**src/rtl/hbm_axi_pkg.sv**
```systemverilog
`default_nettype none
// ============================================================================
//  Module      : hbm_axi_pkg
//  Description : Shared AXI4 constants, write-engine state type and helpers
//                for the HBM write port.
//  Revision    : 1.0 - initial release
// ============================================================================
package hbm_axi_pkg;

    localparam logic [1:0] AXI_BURST_INCR = 2'b01;
    localparam logic [1:0] AXI_RESP_OKAY  = 2'b00;

    typedef enum logic [1:0] {
        ST_IDLE = 2'd0,
        ST_AW   = 2'd1,
        ST_W    = 2'd2,
        ST_B    = 2'd3
    } wr_state_t;

    // AXI AxSIZE encoding: log2 of the number of bytes per beat.
    function automatic logic [2:0] axi_size(input int unsigned bytes);
        logic [2:0] r;
        r = 3'd0;
        for (int i = 0; i < 8; i++) begin
            if ((32'd1 << i) == bytes) begin
                r = 3'(i);
            end
        end
        return r;
    endfunction

endpackage
`default_nettype wire

```
**src/rtl/hbm_write_port_if.sv**
```systemverilog
`default_nettype none
// ============================================================================
//  Module      : hbm_write_port_if
//  Description : Control, write-stream and AXI4 write-channel bundle for one
//                HBM write port. "master" is the write engine side, "slave"
//                is the stream source / memory side.
//  Revision    : 1.0 - initial release
// ============================================================================
interface hbm_write_port_if #(
    parameter int ID_WIDTH   = 32,
    parameter int ADDR_WIDTH = 32,
    parameter int DATA_WIDTH = 256
);
    // transfer control
    logic                    start;
    logic                    done;
    logic                    error;
    logic [ADDR_WIDTH-1:0]   start_addr;
    logic [ADDR_WIDTH-1:0]   end_addr;
    // write data stream
    logic [DATA_WIDTH-1:0]   data_in;
    logic                    data_valid;
    logic                    data_ready;
    // AW channel
    logic [ID_WIDTH-1:0]     m_axi_awid;
    logic [ADDR_WIDTH-1:0]   m_axi_awaddr;
    logic [7:0]              m_axi_awlen;
    logic [2:0]              m_axi_awsize;
    logic [1:0]              m_axi_awburst;
    logic                    m_axi_awvalid;
    logic                    m_axi_awready;
    // W channel
    logic [DATA_WIDTH-1:0]   m_axi_wdata;
    logic [DATA_WIDTH/8-1:0] m_axi_wstrb;
    logic                    m_axi_wlast;
    logic                    m_axi_wvalid;
    logic                    m_axi_wready;
    // B channel
    logic [ID_WIDTH-1:0]     m_axi_bid;
    logic [1:0]              m_axi_bresp;
    logic                    m_axi_bvalid;
    logic                    m_axi_bready;

    modport master (
        input  start, start_addr, end_addr, data_in, data_valid,
        input  m_axi_awready, m_axi_wready, m_axi_bid, m_axi_bresp, m_axi_bvalid,
        output done, error, data_ready,
        output m_axi_awid, m_axi_awaddr, m_axi_awlen, m_axi_awsize, m_axi_awburst,
        output m_axi_awvalid, m_axi_wdata, m_axi_wstrb, m_axi_wlast, m_axi_wvalid,
        output m_axi_bready
    );

    modport slave (
        output start, start_addr, end_addr, data_in, data_valid,
        output m_axi_awready, m_axi_wready, m_axi_bid, m_axi_bresp, m_axi_bvalid,
        input  done, error, data_ready,
        input  m_axi_awid, m_axi_awaddr, m_axi_awlen, m_axi_awsize, m_axi_awburst,
        input  m_axi_awvalid, m_axi_wdata, m_axi_wstrb, m_axi_wlast, m_axi_wvalid,
        input  m_axi_bready
    );

endinterface
`default_nettype wire

```
**src/rtl/hbm_wr_burst_calc.sv**
```systemverilog
`default_nettype none
// ============================================================================
//  Module      : hbm_wr_burst_calc
//  Description : Combinational burst sizing. Given the current and the
//                exclusive end byte address, returns the beat count of the
//                next burst (whole beats only, capped at BURST_LEN), its
//                AWLEN, whether it finishes the range, and whether nothing
//                is left to write.
//  Revision    : 1.0 - initial release
// ============================================================================
module hbm_wr_burst_calc #(
    parameter int BURST_LEN  = 64,
    parameter int ADDR_WIDTH = 32,
    parameter int DATA_WIDTH = 256
) (
    input  wire logic [ADDR_WIDTH-1:0] cur_addr_i,
    input  wire logic [ADDR_WIDTH-1:0] end_addr_i,
    output logic      [8:0]            beats_o,
    output logic      [7:0]            awlen_o,
    output logic                       last_burst_o,
    output logic                       empty_o
);

    localparam int c_bytes = DATA_WIDTH / 8;
    localparam int c_shift = $clog2(c_bytes);

    logic [ADDR_WIDTH-1:0] w_remaining;
    logic [ADDR_WIDTH-1:0] w_words;

    // Whole beats left in the range; a trailing partial beat is dropped.
    always_comb begin
        w_remaining  = end_addr_i - cur_addr_i;
        w_words      = w_remaining >> c_shift;
        // cur >= end also catches a cur_addr that wrapped past end_addr.
        empty_o      = (cur_addr_i >= end_addr_i) ||
                       (w_remaining < ADDR_WIDTH'(c_bytes));
        last_burst_o = (w_words <= ADDR_WIDTH'(BURST_LEN));
        if (empty_o) begin
            beats_o = 9'd0;
        end else if (w_words >= ADDR_WIDTH'(BURST_LEN)) begin
            beats_o = 9'(BURST_LEN);
        end else begin
            beats_o = w_words[8:0];
        end
        awlen_o = 8'(beats_o - 9'd1);
    end

endmodule
`default_nettype wire

```
**src/rtl/hbm_write_port.sv**
```systemverilog
`default_nettype none
// ============================================================================
//  Module      : hbm_write_port
//  Description : Single-port AXI4 write master. Drains a valid/ready stream
//                into HBM as INCR bursts over [start_addr, end_addr), one
//                outstanding burst at a time (AW -> W -> B).
//                Optional build macro HBM_WRITE_PERF_EN adds saturating
//                beat_count / stall_cycles performance counters.
//  Revision    : 1.0 - initial release
// ============================================================================
module hbm_write_port
    import hbm_axi_pkg::*;
#(
    parameter int BURST_LEN  = 64,
    parameter int ID_WIDTH   = 32,
    parameter int ADDR_WIDTH = 32,
    parameter int DATA_WIDTH = 256
) (
    input  wire logic         clk,
    input  wire logic         nrst,
    hbm_write_port_if.master  bus
`ifdef HBM_WRITE_PERF_EN
    ,
    output logic [31:0]       beat_count,
    output logic [31:0]       stall_cycles
`endif
);

    localparam int         c_bytes  = DATA_WIDTH / 8;
    localparam int         c_shift  = $clog2(c_bytes);
    localparam logic [2:0] c_awsize = axi_size(c_bytes);

    wr_state_t             state_q, state_d;
    logic [ADDR_WIDTH-1:0] cur_addr_q, cur_addr_d;
    logic [8:0]            beat_cnt_q, beat_cnt_d;
    logic [8:0]            beats_q, beats_d;
    logic                  last_q, last_d;
    logic                  error_q, error_d;
    logic                  done_q, done_d;

    logic [ADDR_WIDTH-1:0] w_calc_addr;
    logic [8:0]            w_calc_beats;
    logic [7:0]            w_calc_awlen;
    logic                  w_calc_last;
    logic                  w_calc_empty;
    logic                  w_awvalid;
    logic                  w_wvalid;
    logic                  w_data_ready;
    logic                  w_bready;
    logic                  w_wfire;

    // In IDLE the range check must look at start_addr before it is latched.
    assign w_calc_addr = (state_q == ST_IDLE) ? bus.start_addr : cur_addr_q;

    hbm_wr_burst_calc #(
        .BURST_LEN  (BURST_LEN),
        .ADDR_WIDTH (ADDR_WIDTH),
        .DATA_WIDTH (DATA_WIDTH)
    ) u_calc (
        .cur_addr_i   (w_calc_addr),
        .end_addr_i   (bus.end_addr),
        .beats_o      (w_calc_beats),
        .awlen_o      (w_calc_awlen),
        .last_burst_o (w_calc_last),
        .empty_o      (w_calc_empty)
    );

    // Next-state and channel-control decode for the AW -> W -> B sequence.
    always_comb begin
        state_d      = state_q;
        cur_addr_d   = cur_addr_q;
        beat_cnt_d   = beat_cnt_q;
        beats_d      = beats_q;
        last_d       = last_q;
        error_d      = error_q;
        done_d       = 1'b0;
        w_awvalid    = 1'b0;
        w_wvalid     = 1'b0;
        w_data_ready = 1'b0;
        w_bready     = 1'b0;
        case (state_q)
            ST_IDLE: begin
                if (bus.start) begin
                    cur_addr_d = bus.start_addr;
                    error_d    = 1'b0;
                    if (w_calc_empty) begin
                        done_d = 1'b1;
                    end else begin
                        state_d = ST_AW;
                    end
                end
            end
            ST_AW: begin
                w_awvalid = 1'b1;
                if (bus.m_axi_awready) begin
                    beat_cnt_d = w_calc_beats;
                    beats_d    = w_calc_beats;
                    last_d     = w_calc_last;
                    state_d    = ST_W;
                end
            end
            ST_W: begin
                w_wvalid     = bus.data_valid;
                w_data_ready = bus.m_axi_wready;
                if (bus.data_valid && bus.m_axi_wready) begin
                    beat_cnt_d = beat_cnt_q - 9'd1;
                    if (beat_cnt_q == 9'd1) begin
                        state_d = ST_B;
                    end
                end
            end
            ST_B: begin
                w_bready = 1'b1;
                if (bus.m_axi_bvalid) begin
                    if (bus.m_axi_bresp != AXI_RESP_OKAY) begin
                        error_d = 1'b1;
                    end
                    cur_addr_d = cur_addr_q + (ADDR_WIDTH'(beats_q) << c_shift);
                    if (last_q) begin
                        state_d = ST_IDLE;
                        done_d  = 1'b1;
                    end else begin
                        state_d = ST_AW;
                    end
                end
            end
            default: state_d = ST_IDLE;
        endcase
    end

    // State and datapath registers; reset abandons any in-flight burst.
    always_ff @(posedge clk) begin
        if (!nrst) begin
            state_q    <= ST_IDLE;
            cur_addr_q <= '0;
            beat_cnt_q <= '0;
            beats_q    <= '0;
            last_q     <= 1'b0;
            error_q    <= 1'b0;
            done_q     <= 1'b0;
        end else begin
            state_q    <= state_d;
            cur_addr_q <= cur_addr_d;
            beat_cnt_q <= beat_cnt_d;
            beats_q    <= beats_d;
            last_q     <= last_d;
            error_q    <= error_d;
            done_q     <= done_d;
        end
    end

    assign w_wfire = (state_q == ST_W) && bus.data_valid && bus.m_axi_wready;

    // Address/length/data are forced to zero outside their active state so
    // the bus is quiet while idle or in reset.
    assign bus.m_axi_awid    = '0;
    assign bus.m_axi_awaddr  = (state_q == ST_AW) ? cur_addr_q : '0;
    assign bus.m_axi_awlen   = (state_q == ST_AW) ? w_calc_awlen : 8'd0;
    assign bus.m_axi_awsize  = c_awsize;
    assign bus.m_axi_awburst = AXI_BURST_INCR;
    assign bus.m_axi_awvalid = w_awvalid;
    assign bus.m_axi_wdata   = (state_q == ST_W) ? bus.data_in : '0;
    assign bus.m_axi_wstrb   = '1;
    assign bus.m_axi_wlast   = (state_q == ST_W) && (beat_cnt_q == 9'd1);
    assign bus.m_axi_wvalid  = w_wvalid;
    assign bus.m_axi_bready  = w_bready;
    assign bus.data_ready    = w_data_ready;
    assign bus.done          = done_q;
    assign bus.error         = error_q;

    // Response ID is deliberately ignored: only one burst is ever in flight.
    logic w_unused;
    assign w_unused = &{1'b0, bus.m_axi_bid};

`ifdef HBM_WRITE_PERF_EN
    logic [31:0] beat_count_q;
    logic [31:0] stall_cycles_q;

    // Accepted W beats, saturating; cleared when a new transfer starts.
    always_ff @(posedge clk) begin
        if (!nrst) begin
            beat_count_q <= '0;
        end else if ((state_q == ST_IDLE) && bus.start) begin
            beat_count_q <= '0;
        end else if (w_wfire && (beat_count_q != '1)) begin
            beat_count_q <= beat_count_q + 32'd1;
        end
    end

    // Cycles where data was offered but the memory held wready low.
    always_ff @(posedge clk) begin
        if (!nrst) begin
            stall_cycles_q <= '0;
        end else if ((state_q == ST_IDLE) && bus.start) begin
            stall_cycles_q <= '0;
        end else if ((state_q == ST_W) && bus.data_valid && !bus.m_axi_wready &&
                     (stall_cycles_q != '1)) begin
            stall_cycles_q <= stall_cycles_q + 32'd1;
        end
    end

    assign beat_count   = beat_count_q;
    assign stall_cycles = stall_cycles_q;
`endif

endmodule
`default_nettype wire

```
**src/flat_wrapper.sv**
```systemverilog
// flat-port wrapper written by rule: the top's interface ports become plain ports
module hbm_write_port_flat import hbm_axi_pkg::*;
#(
    parameter int BURST_LEN  = 64,
    parameter int ID_WIDTH   = 32,
    parameter int ADDR_WIDTH = 32,
    parameter int DATA_WIDTH = 256
)
  (clk, nrst, bus_start, bus_start_addr, bus_end_addr, bus_data_in, bus_data_valid, bus_m_axi_awready, bus_m_axi_wready, bus_m_axi_bid, bus_m_axi_bresp, bus_m_axi_bvalid, bus_done, bus_error, bus_data_ready, bus_m_axi_awid, bus_m_axi_awaddr, bus_m_axi_awlen, bus_m_axi_awsize, bus_m_axi_awburst, bus_m_axi_awvalid, bus_m_axi_wdata, bus_m_axi_wstrb, bus_m_axi_wlast, bus_m_axi_wvalid, bus_m_axi_bready);
  hbm_write_port_if #(.ID_WIDTH(ID_WIDTH), .ADDR_WIDTH(ADDR_WIDTH), .DATA_WIDTH(DATA_WIDTH)) bus_i ();
  input  wire logic clk;
  input  wire logic nrst;
  input wire logic [$bits(bus_i.start)-1:0] bus_start;
  input wire logic [$bits(bus_i.start_addr)-1:0] bus_start_addr;
  input wire logic [$bits(bus_i.end_addr)-1:0] bus_end_addr;
  input wire logic [$bits(bus_i.data_in)-1:0] bus_data_in;
  input wire logic [$bits(bus_i.data_valid)-1:0] bus_data_valid;
  input wire logic [$bits(bus_i.m_axi_awready)-1:0] bus_m_axi_awready;
  input wire logic [$bits(bus_i.m_axi_wready)-1:0] bus_m_axi_wready;
  input wire logic [$bits(bus_i.m_axi_bid)-1:0] bus_m_axi_bid;
  input wire logic [$bits(bus_i.m_axi_bresp)-1:0] bus_m_axi_bresp;
  input wire logic [$bits(bus_i.m_axi_bvalid)-1:0] bus_m_axi_bvalid;
  output wire logic [$bits(bus_i.done)-1:0] bus_done;
  output wire logic [$bits(bus_i.error)-1:0] bus_error;
  output wire logic [$bits(bus_i.data_ready)-1:0] bus_data_ready;
  output wire logic [$bits(bus_i.m_axi_awid)-1:0] bus_m_axi_awid;
  output wire logic [$bits(bus_i.m_axi_awaddr)-1:0] bus_m_axi_awaddr;
  output wire logic [$bits(bus_i.m_axi_awlen)-1:0] bus_m_axi_awlen;
  output wire logic [$bits(bus_i.m_axi_awsize)-1:0] bus_m_axi_awsize;
  output wire logic [$bits(bus_i.m_axi_awburst)-1:0] bus_m_axi_awburst;
  output wire logic [$bits(bus_i.m_axi_awvalid)-1:0] bus_m_axi_awvalid;
  output wire logic [$bits(bus_i.m_axi_wdata)-1:0] bus_m_axi_wdata;
  output wire logic [$bits(bus_i.m_axi_wstrb)-1:0] bus_m_axi_wstrb;
  output wire logic [$bits(bus_i.m_axi_wlast)-1:0] bus_m_axi_wlast;
  output wire logic [$bits(bus_i.m_axi_wvalid)-1:0] bus_m_axi_wvalid;
  output wire logic [$bits(bus_i.m_axi_bready)-1:0] bus_m_axi_bready;
  assign bus_i.start = bus_start;
  assign bus_i.start_addr = bus_start_addr;
  assign bus_i.end_addr = bus_end_addr;
  assign bus_i.data_in = bus_data_in;
  assign bus_i.data_valid = bus_data_valid;
  assign bus_i.m_axi_awready = bus_m_axi_awready;
  assign bus_i.m_axi_wready = bus_m_axi_wready;
  assign bus_i.m_axi_bid = bus_m_axi_bid;
  assign bus_i.m_axi_bresp = bus_m_axi_bresp;
  assign bus_i.m_axi_bvalid = bus_m_axi_bvalid;
  assign bus_done = bus_i.done;
  assign bus_error = bus_i.error;
  assign bus_data_ready = bus_i.data_ready;
  assign bus_m_axi_awid = bus_i.m_axi_awid;
  assign bus_m_axi_awaddr = bus_i.m_axi_awaddr;
  assign bus_m_axi_awlen = bus_i.m_axi_awlen;
  assign bus_m_axi_awsize = bus_i.m_axi_awsize;
  assign bus_m_axi_awburst = bus_i.m_axi_awburst;
  assign bus_m_axi_awvalid = bus_i.m_axi_awvalid;
  assign bus_m_axi_wdata = bus_i.m_axi_wdata;
  assign bus_m_axi_wstrb = bus_i.m_axi_wstrb;
  assign bus_m_axi_wlast = bus_i.m_axi_wlast;
  assign bus_m_axi_wvalid = bus_i.m_axi_wvalid;
  assign bus_m_axi_bready = bus_i.m_axi_bready;
  hbm_write_port #(.BURST_LEN(BURST_LEN), .ID_WIDTH(ID_WIDTH), .ADDR_WIDTH(ADDR_WIDTH), .DATA_WIDTH(DATA_WIDTH)) u_core (.clk(clk), .nrst(nrst), .bus(bus_i));
endmodule
```
**config.mk**
```make
export PLATFORM = ihp-sg13g2
export DESIGN_NAME = hbm_write_port_flat
export DESIGN_NICKNAME = d
export VERILOG_FILES = /design/src/rtl/hbm_axi_pkg.sv /design/src/rtl/hbm_write_port_if.sv /design/src/rtl/hbm_wr_burst_calc.sv /design/src/rtl/hbm_write_port.sv /design/src/flat_wrapper.sv
export SDC_FILE = /design/constraint.sdc
export NUM_CORES = 1
export LEC_CHECK = 0
export ABC_AREA = 1
export BUFFER_PORTS_ARGS = -buffer_cell sg13g2_buf_4
export CAP_MARGIN = 20
export CORE_ASPECT_RATIO = 0.7
export CORE_MARGIN = 22
export CORE_UTILIZATION = 30
export DETAILED_ROUTE_END_ITERATION = 16
export GPL_TIMING_DRIVEN = 0
export PLACE_DENSITY = 0.71
export SYNTH_ARGS = -nofsm -noshare
export SYNTH_HDL_FRONTEND = slang
export SYNTH_SLANG_ARGS = --single-unit
```
**constraint.sdc**
```tcl
create_clock -name clk -period 3.85 [get_ports clk]
set_input_delay 0.77 -clock clk [delete_from_list [all_inputs] [get_ports clk]]
set_output_delay 0.77 -clock clk [all_outputs]
set_load 0.05 [all_outputs]
```
==> impl_metrics.toml <==
[drt]
dr.first_iter.drc_count = 827
drtPass1Iterations = 5
wl_per_cell_um = 36.5
vias = 11459
wl_mm = 79.3
viasPerCell = 5.28
ant_nets = 0
drcViolationCount = 0

[yosys]
synthFlopType = "dfrbpq_1"
syn-cell-area_um2 = 12900
synth_compound_area_share_pct = 15.3
synth_area_leaders = "dfrbpq_1 (20%), nor2b_1 (18%), nand2_1 (9.3%)"
yosysWarnings = 1
synthesis.instances = 1242
ys_seq_elements = 53
syn_area_per_cell_um2 = 10.4
yosysSeqAreaShare_pct = 20.1
ys_types = 37
synth-xor-area-share_pct = 5.95
synth_comb_area_leader = "simple AND/OR/NAND/NOR gates"
yosys.area.top_type_share_pct = 20.1
yosys.area.top_type = "dfrbpq_1"
synth.area.mux_share_pct = 0
yosys.area_share.simple_pct = 45.1

[grt]
grt_pass1_vias = 11083
grt_use_total_pct = 15.8
grt_pass1_wl_mm = 106
grt_max_degree = 9
grt_antenna_before_repair = 0
overflow = 0

[sta]
drv_fanout = 0
final_max_slew_viol_count = 0
fmax_mhz = 230
fin_crit_sh_pct = 113
setup_viol = 9
fin_setup_tns_ns = -3.75
hold_violations = 0
worst_slack_ns = -0.497
tightest_slew_ns = 0.282
rsz0062_at_grt = "yes"
min_period_ns = 4.35
slew_headroom_pct = 88.8
finClkSkew_ns = 0.00492

[placement]
io_buffers = 630
place.gp.congestion = 0.842
dpl_cell_area_um2 = 23400
dp_hpwl_mm = 71.5

[floorplan]
die_area_um2 = 63600
die_h_um = 218
rows = 45
design.core.area_um2 = 42100
initial_core_util_pct = 30.7
dieWidth_um = 292
io_pins = 733
tapCellCount = 0

[critical_path]
crit_slowest_cell = "dfrbpq_2"
criticalPathCategory = "register to output pin"
r2r_slack_ns = -0.29
crit_family = "buffers and inverters"
path_max_fanout = 8
cp_data_arrival_time_ns = 3.58
path_buf_inv = 19
r2r-end = "u_core.last_q"
end_kind = "output pin"
start_kind = "register"
r2r_cells = 43
worst_ep_required_time_ns = 3.08
reg2reg_from = "u_core.state_q[1]"
slowest_delay_ns = 0.21

[cells_and_area]
postLayoutCellArea_um2 = 25000
drive_above_1_share_pct = 37.0
area_growth_pct = 93.3
post-route-util_pct = 59.3
diodes = 0
nets = 2531

[clock_tree]
clkTransAtPathRegs_ns = 0.03
insertion_delay_ns = 0.18
clk_path_buf_depth = 2
cts_sinks = 53
cts_root_buffer = "buf_8"
cts_tree = "built"
cts_buffers = 9
htree_levels = 3

[flow_run]
maxCapViolCount = 0

[hold_path]
hold_depth = 2
hold_class = "register to register"
worstHoldStart = "u_core.bus.error"
whs_endpoint = "u_core.bus.error"

[power]
p_leak_nw = 1290
finalPower_mw = 6.47
ir_drop_mv = 10.7
powerDensity_nw_per_um2 = 259

[status]
status = "finished with violations"
violations = "negative setup slack"
[flip-flops by register name, summed over array words and instances, names as in the netlist]
register and flops:
u_core.bus.done 1, u_core.beats_q 7, u_core.cur_addr_q 32, u_core.beat_cnt_q 9, u_core.bus.error 1, u_core.last_q 1
u_core.state_q 2
[final cells by class]
type | instances | area (um2)
Buffer | 129 | 1040
Clock inverter | 3 | 16.3
Tie cell | 122 | 885
Clock buffer | 9 | 212
Fill cell | 2453 | 17100
Multi-Input combinational cell | 929 | 8760
Sequential cell | 53 | 2600
Inverter | 129 | 748
Timing Repair Buffer | 797 | 10700
[cell usage in the layout (no fill, tap or decap), types with 6 or more instances in the layout]
cell type	netlist	layout
nand3_1	24	24
buf_1	120	268
buf_2	2	6
nor2b_1	261	261
a221oi_1	13	13
nand2_1	165	140
nand2b_1	11	9
xor2_1	15	15
inv_2	6	9
dfrbpq_1	53	51
buf_8	2	28
a21oi_2	10	14
inv_1	121	119
tiehi	1	88
a21oi_1	97	93
o21ai_1	80	80
nor2_2	13	25
or2_1	23	23
tielo	1	34
nand2_2	44	69
xnor2_1	38	38
nor2_1	101	89
buf_4	5	629
[worst reg2reg max path: cells and delay by family (launching register included)]
family,cells,stage delay [ns]
and+or+nand+nor,11,1.09
DFF,1,0.21
AOI/OAI and AO/OA,3,0.37
buffers and inverters,28,2.14
xor gates and xnor gates,1,0.16
[report_power, final]
group	internal, mW	total, mW	switching (mW)
Clock	0.175	0.331	0.155
Sequential	0.923	0.997	0.0737
Combinational	1.88	5.14	3.26
[cell usage after synthesis (all sizes together) (8+ instances only)]
master  instances
a21oi         107
nand2b         13
xnor2          38
xor2           15
or2            23
nor3            8
dfrbpq         53
nor2          114
nand2         209
a221oi         13
inv           129
nor2b         262
nand3          24
buf           129
o21ai          80
[metal layers]
metal	up-vias	track usage, %	routed length, um
Metal4	16	2.28	5410
Metal3	499	23.3	33300
Metal2	5380	39.1	40000
Metal1	5564	-	-
Metal5	-	0.432	567
[cell families (layout without fill, tap and decap cells)]
kind of cell	Yosys count	count (layout)
DFF	53	53
xor gates and xnor gates	53	53
and+or+nand+nor	673	673
AOI/OAI and AO/OA	203	203
other	2	122
buffers and inverters	258	1067
[how the worst max path moves through the flow]
stage                       from                  to  slack (ns)  cells after the start
2_1_floorplan  bus_start_addr[5]  bus_m_axi_awlen[7]       -0.04                     38
3_3_place_gp   bus_start_addr[5]  bus_m_axi_awlen[5]       -0.40                     42
3_5_place_dp   u_core.state_q[0]  bus_m_axi_awlen[5]       -1.08                     33
4_1_cts        bus_start_addr[1]  bus_m_axi_awlen[5]       -0.29                     35
5_1_grt        bus_start_addr[0]  bus_m_axi_awlen[4]       -0.71                     37
6_report       u_core.state_q[1]  bus_m_axi_awlen[4]       -0.50                     35
[stage by stage]
stage                     hold slack, ns  worst slack [ns]  instances
after floorplan                    0.280           -0.0439       1362
after global placement             0.296            -0.399       1992
after detailed placement           0.305             -1.08       2051
after CTS                          0.314            -0.286       2191
after global routing               0.334            -0.706       2171
final                              0.310            -0.497       2171
[timing repair]
item / 4_1_cts / 5_1_grt
hold buffers: 0 / 0
gates resized for setup: 67 / 32
pin swaps: 38 / 23
endpoints found under the setup margin: 23 / 15
setup buffers: 138 / 19
Note: power is estimated with default switching activity, not from simulation.
